This run uses the IHP SG13G2 PDK with a modified .lib file. The gates' delay, capacitance and power values were changed, so the results differ from those of the original IHP SG13G2. The other PDK files (.lef, .gds, wire RC) are unchanged.

**src/rtl/register10bit_pkg.sv**
```systemverilog
// Shared definitions for the 10-bit pipeline register: word width, parity bit position,
// the word type, and an even-parity helper function.
package register10bit_pkg;

    localparam int REG_WIDTH  = 10;
    localparam int PARITY_BIT = REG_WIDTH - 1;

    typedef logic [REG_WIDTH-1:0] word_t;

    // Returns 1 when the word holds an even number of ones, i.e. its parity is valid.
    function automatic logic even_parity_ok(input word_t w);
        return ~^w;
    endfunction

endpackage

```
**src/rtl/register10bit_parity_even_check.sv**
```systemverilog
// Combinational even-parity check: ok=1 when the XOR of all word bits is 0.
// Only instantiated when PARITY_CHECK_EN is defined.
module parity_even_check
    import register10bit_pkg::*;
#(
    parameter int WIDTH = REG_WIDTH
) (
    input  logic [WIDTH-1:0] word,
    output logic             ok
);

    logic [WIDTH-1:0] xor_chain;

    assign xor_chain[0] = word[0];

    generate
        for (genvar gi = 1; gi < WIDTH; gi++) begin : g_xor
            assign xor_chain[gi] = xor_chain[gi-1] ^ word[gi];
        end
    endgenerate

    assign ok = ~xor_chain[WIDTH-1];

endmodule

```
**src/rtl/register10bit.sv**
```systemverilog
// Single-stage 10-bit pipeline register (9 data bits + even-parity MSB) with an optional
// registered parity_ok flag, built only when the PARITY_CHECK_EN macro is defined.
module register10bit
    import register10bit_pkg::*;
#(
    parameter int WIDTH = REG_WIDTH
) (
    input  logic             clk,
    input  logic             rst_n,
    input  logic [WIDTH-1:0] reg_ins,
    output logic [WIDTH-1:0] reg_outs,
    output logic             parity_ok
);

    logic [WIDTH-1:0] reg_outs_reg;

    always_ff @(posedge clk) begin
        if (!rst_n) begin
            reg_outs_reg <= '0;
        end else begin
            reg_outs_reg <= reg_ins;
        end
    end

    assign reg_outs = reg_outs_reg;

`ifdef PARITY_CHECK_EN
    logic parity_ok_next;
    logic parity_ok_reg;

    parity_even_check #(
        .WIDTH (WIDTH)
    ) u_parity_even_check (
        .word (reg_ins),
        .ok   (parity_ok_next)
    );

    // Reset value 1: the all-zero word loaded into reg_outs has valid even parity.
    always_ff @(posedge clk) begin
        if (!rst_n) begin
            parity_ok_reg <= 1'b1;
        end else begin
            parity_ok_reg <= parity_ok_next;
        end
    end

    assign parity_ok = parity_ok_reg;
`else
    assign parity_ok = 1'b1;
`endif

endmodule

```
**config.mk**
```make
export PLATFORM = ihp-sg13g2
export DESIGN_NAME = register10bit
export DESIGN_NICKNAME = d
export VERILOG_FILES = /design/src/rtl/register10bit_pkg.sv /design/src/rtl/register10bit_parity_even_check.sv /design/src/rtl/register10bit.sv
export SDC_FILE = /design/constraint.sdc
export NUM_CORES = 1
export LEC_CHECK = 0
export BUFFER_PORTS_ARGS = -buffer_cell sg13g2_buf_2
export CAP_MARGIN = 25
export CORE_AREA = 20 20 83 86
export DETAILED_ROUTE_END_ITERATION = 8
export DIE_AREA = 0 0 103 106
export LIB_FILES = /design/modified/sg13g2_stdcell_typ_1p20V_25C.lib
export MAX_ROUTING_LAYER = Metal4
export SETUP_SLACK_MARGIN = 0.2
export SYNTH_ARGS = -nofsm -noshare
export SYNTH_HDL_FRONTEND = slang
export SYNTH_SLANG_ARGS = --single-unit
```
**constraint.sdc**
```tcl
create_clock -name clk -period 0.95 [get_ports clk]
set_clock_uncertainty 0.1 [all_clocks]
set_input_delay 0 -clock clk [delete_from_list [all_inputs] [get_ports clk]]
set_output_delay 0 -clock clk [all_outputs]
set_load 0.05 [all_outputs]
```
**ihp-sg13g2_excerpts/config.mk**
```make
# Some lines of ihp-sg13g2/config.mk
# The design's config.mk overrides what is set with ?=.
export DONT_USE_CELLS += \
sg13g2_lgcp_1 \
sg13g2_sighold \
sg13g2_slgcp_1 \
sg13g2_dfrbp_2
export IO_PLACER_V ?= Metal2
export IO_PLACER_H ?= Metal3
export MIN_ROUTING_LAYER    ?= Metal2
export MAX_ROUTING_LAYER    ?= Metal5
```
**ihp-sg13g2_excerpts/tech.lef**
```lef
# Some lines of ihp-sg13g2/lef/sg13g2_tech.lef
LAYER Metal1
  TYPE ROUTING ;
  DIRECTION HORIZONTAL ;
  PITCH 0.42 ;
  WIDTH 0.16 ;
END Metal1
LAYER Metal2
  TYPE ROUTING ;
  DIRECTION VERTICAL ;
  PITCH 0.48 ;
  WIDTH 0.20 ;
END Metal2
LAYER Metal3
  TYPE ROUTING ;
  DIRECTION HORIZONTAL ;
  PITCH 0.42 ;
  WIDTH 0.20 ;
END Metal3
LAYER Metal4
  TYPE ROUTING ;
  DIRECTION VERTICAL ;
  PITCH 0.48 ;
  WIDTH 0.20 ;
END Metal4
LAYER Metal5
  TYPE ROUTING ;
  DIRECTION HORIZONTAL ;
  PITCH 0.42 ;
  WIDTH 0.20 ;
END Metal5
# Some lines of ihp-sg13g2/lef/sg13g2_stdcell.lef
SITE CoreSite
  CLASS CORE ;
  SIZE 0.48 BY 3.78 ;
END CoreSite
```
**ihp-sg13g2_excerpts/setRC.tcl**
```tcl
# Some lines of ihp-sg13g2/setRC.tcl
# kohm/um and pF/um, for estimates until the routed wires are extracted.
set_layer_rc -layer Metal2 -resistance 2.53519E-03 -capacitance 1.69121E-04
set_layer_rc -layer Metal3 -resistance 1.54329E-03 -capacitance 1.82832E-04
set_layer_rc -layer Metal4 -resistance 6.31424E-04 -capacitance 1.66454E-04
set_layer_rc -layer Metal5 -resistance 6.84051E-04 -capacitance 8.57431E-05
set_wire_rc -signal -resistance 2.07259E-03 -capacitance 1.73072E-04
set_wire_rc -clock -resistance 2.48603E-03 -capacitance 1.44812E-04
```
**ihp-sg13g2_excerpts/modified/cells.lib**
```liberty
/* modified .lib: these are not the original PDK's values */
/* An excerpt, not the whole library; the values are the modified ones that the flow read. Cells:
   for some kinds of gate, the type with the most instances after synthesis. It also covers part of
   the worst setup path after synthesis. Delay tables are given for some arcs of that path, cut to
   the rows and columns near its slews and loads. Further tables are examples, with their first few
   index points only. Other cells, attributes and tables are omitted. */
/* /design/modified/sg13g2_stdcell_typ_1p20V_25C.lib (modified) */
library (sg13g2_stdcell_typ_1p20V_25C) {
  delay_model : table_lookup;
  capacitive_load_unit (1,pf);
  leakage_power_unit : "1pW";
  time_unit : "1ns";
  voltage_unit : "1V";
  nom_voltage : 1.2;
  power_lut_template (POWER_7x7ds1) {
    variable_1 : input_transition_time;
    variable_2 : total_output_net_capacitance;
  }
  lu_table_template (TIMING_DELAY_7x7ds1) {
    variable_1 : input_net_transition;
    variable_2 : total_output_net_capacitance;
  }
  power_lut_template (passive_POWER_7x1ds1) {
    variable_1 : input_transition_time;
  }
  cell (sg13g2_and2_1) {
    area : 9.072;
    cell_leakage_power : 116.969;
    pin (X) {
      direction : "output";
      function : "(A*B)";
      max_capacitance : 0.3;
      timing () {
        related_pin : "B";
        timing_sense : positive_unate;
        timing_type : combinational;
        cell_rise (TIMING_DELAY_7x7ds1) {
          index_1 ("0.0186, 0.0966, 0.174");
          index_2 ("0.001, 0.0234");
          values ( \
            "0.122595, 0.241693", \
            "0.176083, 0.296546", \
            "0.212548, 0.335084" \
          );
        }
      }
      internal_power () {
        related_pin : "B";
        rise_power (POWER_7x7ds1) {
          index_1 ("0.0186, 0.0966, 0.174");
          index_2 ("0.001, 0.0234, 0.039");
          values ( \
            "0.0115221, 0.0121155, 0.012119", \
            "0.0111586, 0.0116898, 0.0118319", \
            "0.0110924, 0.0115352, 0.0115865" \
          );
        }
      }
    }
    pin (A) {
      direction : "input";
      capacitance : 0.00279682;
      rise_capacitance : 0.00279881;
      fall_capacitance : 0.00279481;
    }
    pin (B) {
      direction : "input";
      capacitance : 0.00278973;
      rise_capacitance : 0.00284845;
      fall_capacitance : 0.00273101;
    }
  }
  cell (sg13g2_buf_16) {
    area : 45.36;
    cell_leakage_power : 2202.77;
    pin (X) {
      direction : "output";
      function : "A";
      max_capacitance : 4.8;
      timing () {
        related_pin : "A";
        timing_sense : positive_unate;
        timing_type : combinational;
        cell_rise (TIMING_DELAY_7x7ds1) {
          index_1 ("0.0186, 0.0966");
          index_2 ("0.001, 0.3744");
          values ( \
            "0.0554099, 0.128643", \
            "0.0926739, 0.167088" \
          );
        }
      }
      internal_power () {
        related_pin : "A";
        rise_power (POWER_7x7ds1) {
          index_1 ("0.0186, 0.0966, 0.174");
          index_2 ("0.001, 0.3744");
          values ( \
            "0.0732475, 0.0815123", \
            "0.0720957, 0.0778322", \
            "0.073269, 0.076575" \
          );
        }
      }
    }
    pin (A) {
      direction : "input";
      capacitance : 0.0161974;
      rise_capacitance : 0.016469;
      fall_capacitance : 0.0159258;
    }
  }
  cell (sg13g2_dfrbpq_1) {
    area : 48.9888;
    cell_leakage_power : 428.833;
    pin (Q) {
      direction : "output";
      function : "IQ";
      max_capacitance : 0.3;
      timing () {
        related_pin : "CLK";
        timing_sense : non_unate;
        timing_type : rising_edge;
        cell_rise (TIMING_DELAY_7x7ds1) {
          index_1 ("0.0186, 0.0966, 0.174");
          index_2 ("0.001, 0.0234, 0.039");
          values ( \
            "0.168817, 0.23928, 0.286062", \
            "0.209394, 0.280478, 0.327385", \
            "0.237116, 0.30807, 0.354965" \
          );
        }
      }
    }
    pin (CLK) {
      direction : "input";
      capacitance : 0.00332362;
      rise_capacitance : 0.00356322;
      fall_capacitance : 0.00304408;
      internal_power () {
        rise_power (passive_POWER_7x1ds1) {
          index_1 ("0.0186, 0.0966");
          values ( \
            "0.0109363, 0.0105539" \
          );
        }
      }
    }
    pin (D) {
      direction : "input";
      capacitance : 0.00170354;
      rise_capacitance : 0.00169144;
      fall_capacitance : 0.00171566;
    }
    pin (RESET_B) {
      direction : "input";
      capacitance : 0.00610399;
      rise_capacitance : 0.00611591;
      fall_capacitance : 0.00609406;
    }
    ff (IQ,IQN) {
      clear : "RESET_B'";
      clocked_on : "CLK";
      next_state : "D";
    }
  }
  cell (sg13g2_tiehi) {
    area : 7.2576;
    cell_leakage_power : 71.4213;
    pin (L_HI) {
      direction : "output";
      function : "1";
    }
  }
}
```
# results with the modified .lib
* Cells and area after synthesis, for the excerpt's cell types *
instances and area
  cell type                     count  total area (µm²)
  dfrbpq_1                      10     489.9
  and2_1                        10     90.7
  buf_16                        1      45.4
  tiehi                         1      7.3
  types not in the excerpt (1)  1      7.3
  all cells                     23     640.5

* Slew, load and delay along the worst setup path after synthesis *
OpenSTA, ideal clock, no wires.

launch
  path kind = input -> register
  arrival at the input port = 0.0000 ns

arcs
  cell type  pins    edges         slew at the input (ns)  output load (pF)  arc delay (ns)  output arrival (ns)
  buf_16     A to X  rise to rise  0.0000                  0.0280            0.0518          0.0518
  and2_1     B to X  rise to rise  0.0199                  0.0017            0.1272          0.1790

at the end point
  data arrival time = 0.1790 ns
  data required time = 0.7191 ns
  setup slack = 0.5401 ns

# results with the modified .lib
==> impl_summary.log <==
INFO  metric swShare = 17.9%
INFO  metric postSynthCellCount = 23
INFO  metric finalWeightedCongestion = 0.607
INFO  metric worst_ep_required_time = 0.88 ns
INFO  metric die_w = 103 um
INFO  metric yosys_warnings = 1
INFO  metric dominant_cell_type_by_area_after_synthesis = dfrbpq_1
INFO  metric holdPathStages = 3
INFO  metric place.port_buffers = 21
INFO  metric vias_in_the_first_global_route = 306
INFO  metric tns = 0 ns
INFO  metric yosys_most_used_dff = dfrbpq_1
INFO  metric report.final.setup_viol = 0
INFO  metric drv_fanout = 0
INFO  metric netlist_area = 640 sq um
INFO  metric floorplan.initialDensity = 17.0%
INFO  metric ios = 23
INFO  metric cp_num_cells = 3
INFO  metric post_route_cells_drive_above_1_share = 35.8%
INFO  metric cellInternalPower = 700 uW
INFO  metric grt_start_max_net_pins = 7
INFO  metric cts.sinks = 10
INFO  metric final.period_utilization = 71.6%
INFO  metric cp_data_arrival_time = 0.61 ns
INFO  metric post-synth-top-area-fraction = 76.5%
INFO  metric cts-resized-gates = 0
INFO  metric antenna-diode-count = 0
INFO  metric routedLengthmetal2 = 824 um
INFO  metric max-vdd-ir-drop = 0.00114 V
INFO  metric setup_buffers_after_cts = 0
INFO  metric power.share.sequential = 68.3%
INFO  metric synthToLayoutAreaGrowth = 66.3%
INFO  metric crit_slowest_cell = dlygate4sd3_1
INFO  metric grt_antenna_before_repair = 0
INFO  metric grt_remaining_overflow = 0
INFO  metric synth_cell_type_count = 5
INFO  metric dieArea = 10900 sq um
INFO  metric dr_wl_metal3 = 534 um
INFO  metric setup.worst_path.start = rst_n
INFO  metric drc_errors = 0
INFO  metric global_route.usage.total = 2.59%
INFO  metric post_synth_and_or_nand_nor_area_fraction = 14.2%
INFO  metric timing_worst_setup_path_type = input pin to flop
INFO  metric timing.critical_path.from_type = input pin
INFO  metric synthMuxAreaShare = 0%
INFO  metric slew_viol_final = 0
INFO  metric viasPerCell = 3.87
INFO  metric cellPowerDensity = 801 nW/um^2
INFO  metric core.rowCount = 16
INFO  metric synth_comb_area_leader = simple AND/OR/NAND/NOR gates
INFO  metric detailroute.wirelength.metal4 = 0 um
INFO  metric slew_headroom = 95.2%
INFO  metric cap_violations = 0
INFO  metric cellLeakagePower = 0.213 uW
INFO  metric synth_sequential_area_ratio = 76.5%
INFO  metric share_of_the_synthesized_area_in_compound_gates_ao_oa_aoi_oai = 0%
INFO  metric fin_util = 28.2%
INFO  metric hold_path.startpoint = rst_n
INFO  metric tritoncts = done
INFO  metric crit_fanout = 4
INFO  metric detail_route.wl_per_cell = 20.3 um
INFO  metric end_kind = flop
INFO  metric power.combinational.fraction = 13.9%
INFO  metric synth-seq-cells = 10
INFO  metric number_of_vias_after_detailed_routing = 259
INFO  metric maximum_clock_frequency = 1470 MHz
INFO  metric synth_area_leaders = dfrbpq_1 (76%), and2_1 (14%), buf_16 (7.1%)
INFO  metric total_of_hold_buffers_inserted_after_clock_tree_synthesis = 11
INFO  metric drt.antenna.violating_nets = 0
INFO  metric timing.critical_path.slowest_cell_delay = 0.39 ns
INFO  metric rsz0062_at_grt = no
INFO  metric clk_pin_slew_worst_paths = 0.06 ns
INFO  metric htreeDepth = 1
INFO  metric worstHoldPathType = input pin to flop
INFO  metric cts_made_buffers = 3
INFO  metric core-area = 3770 sq um
INFO  metric grt_first_pass_wirelength = 1980 um
INFO  metric worstPathCellList = buf_2 > dlygate4sd3_1 > and2_1
INFO  metric dp.final_hpwl = 1170 um
INFO  metric transition_at_the_pin_with_the_smallest_max_transition_slack = 0.120 ns
INFO  metric total_iterations_of_the_first_detailed_routing_run = 2
INFO  metric power_frac_clock = 17.8%
INFO  metric cts_max_path_buffers = 2
INFO  metric run_status = completed
INFO  metric synth_xor_xnor_area_share = 0%
INFO  metric synth.cells.most_frequent = and2_1 (10), dfrbpq_1 (10), buf_1 (1), buf_16 (1), tiehi (1)
INFO  metric sum_of_routed_wire_length_over_all_layers = 1360 um
INFO  metric drt_iter0_markers = 10
INFO  metric clock_tree.root_cell = buf_2
INFO  metric taps = 0
INFO  metric die_h = 106 um
INFO  metric path_delay_family = buffers and inverters
INFO  metric largest_reg_flops = 10
INFO  metric final_hold_viol_count = 0
INFO  metric critical_path.n_buffers_inverters = 2
INFO  metric post_synthesis_mean_instance_area = 27.8 sq um
INFO  metric nets = 81
INFO  metric period_minus_slack = 0.681 ns
INFO  metric p_sw = 153 uW
power by group through the flow:
| stage | logic [uW] | registers [uW] | clock network, uW |
|---|---|---|---|
| 6_report | 119 | 583 | 151 |
| 5_1_grt | 127 | 583 | 175 |
| 4_1_cts | 120 | 582 | 161 |
| 3_5_place_dp | 92.2 | 591 | 0 |
| 3_3_place_gp | 91.3 | 591 | 0 |
| 2_1_floorplan | 30.3 | 627 | 0 |
worst paths after layout:
path / end / slack (ns)
max: reg_outs[8] / 0.27
min: reg_outs[2] / 0.09
area by class of cell:
type / count / area [sq um]
Clock buffer: 3 / 27.2
Fill cell: 274 / 2710
Multi-Input combinational cell: 10 / 90.7
Sequential cell: 10 / 490
Tie cell: 11 / 79.8
Timing Repair Buffer: 33 / 377
per-stage QoR:
step | total power, uW | cells | instance area, sq um | hold slack (ns) | setup WS, ns
floorplan | 657 | 33 | 713 | 0.0312 | 0.540
global placement | 683 | 53 | 858 | 0.112 | 0.350
detailed placement | 684 | 53 | 858 | 0.110 | 0.307
CTS | 863 | 67 | 1070 | 0.0876 | 0.264
global route | 884 | 67 | 1070 | 0.0951 | 0.228
finish | 853 | 67 | 1070 | 0.0895 | 0.269
layout by cell type, fill, tap and decap left out:
cell type / n
and2_1: 10
buf_1: 1
tiehi: 11
dlygate4sd3_1: 11
buf_2: 24
dfrbpq_1: 10
cells by family (layout without fill, tap and decap cells):
group,Yosys count,count (layout)
flops,10,10
simple gates,10,10
buf+inv,2,36
other cells,1,11
routing by layer:
layer / vias to the layer above / global-route usage, % / part of all wire (%)
Metal1: 153 / - / -
Metal2: 106 / 5.33 / 61
Metal3: 0 / 2.47 / 39
Metal4: 0 / 0 / 0
Metal5: - / - / 0
Power figures use the tool's default switching activity.
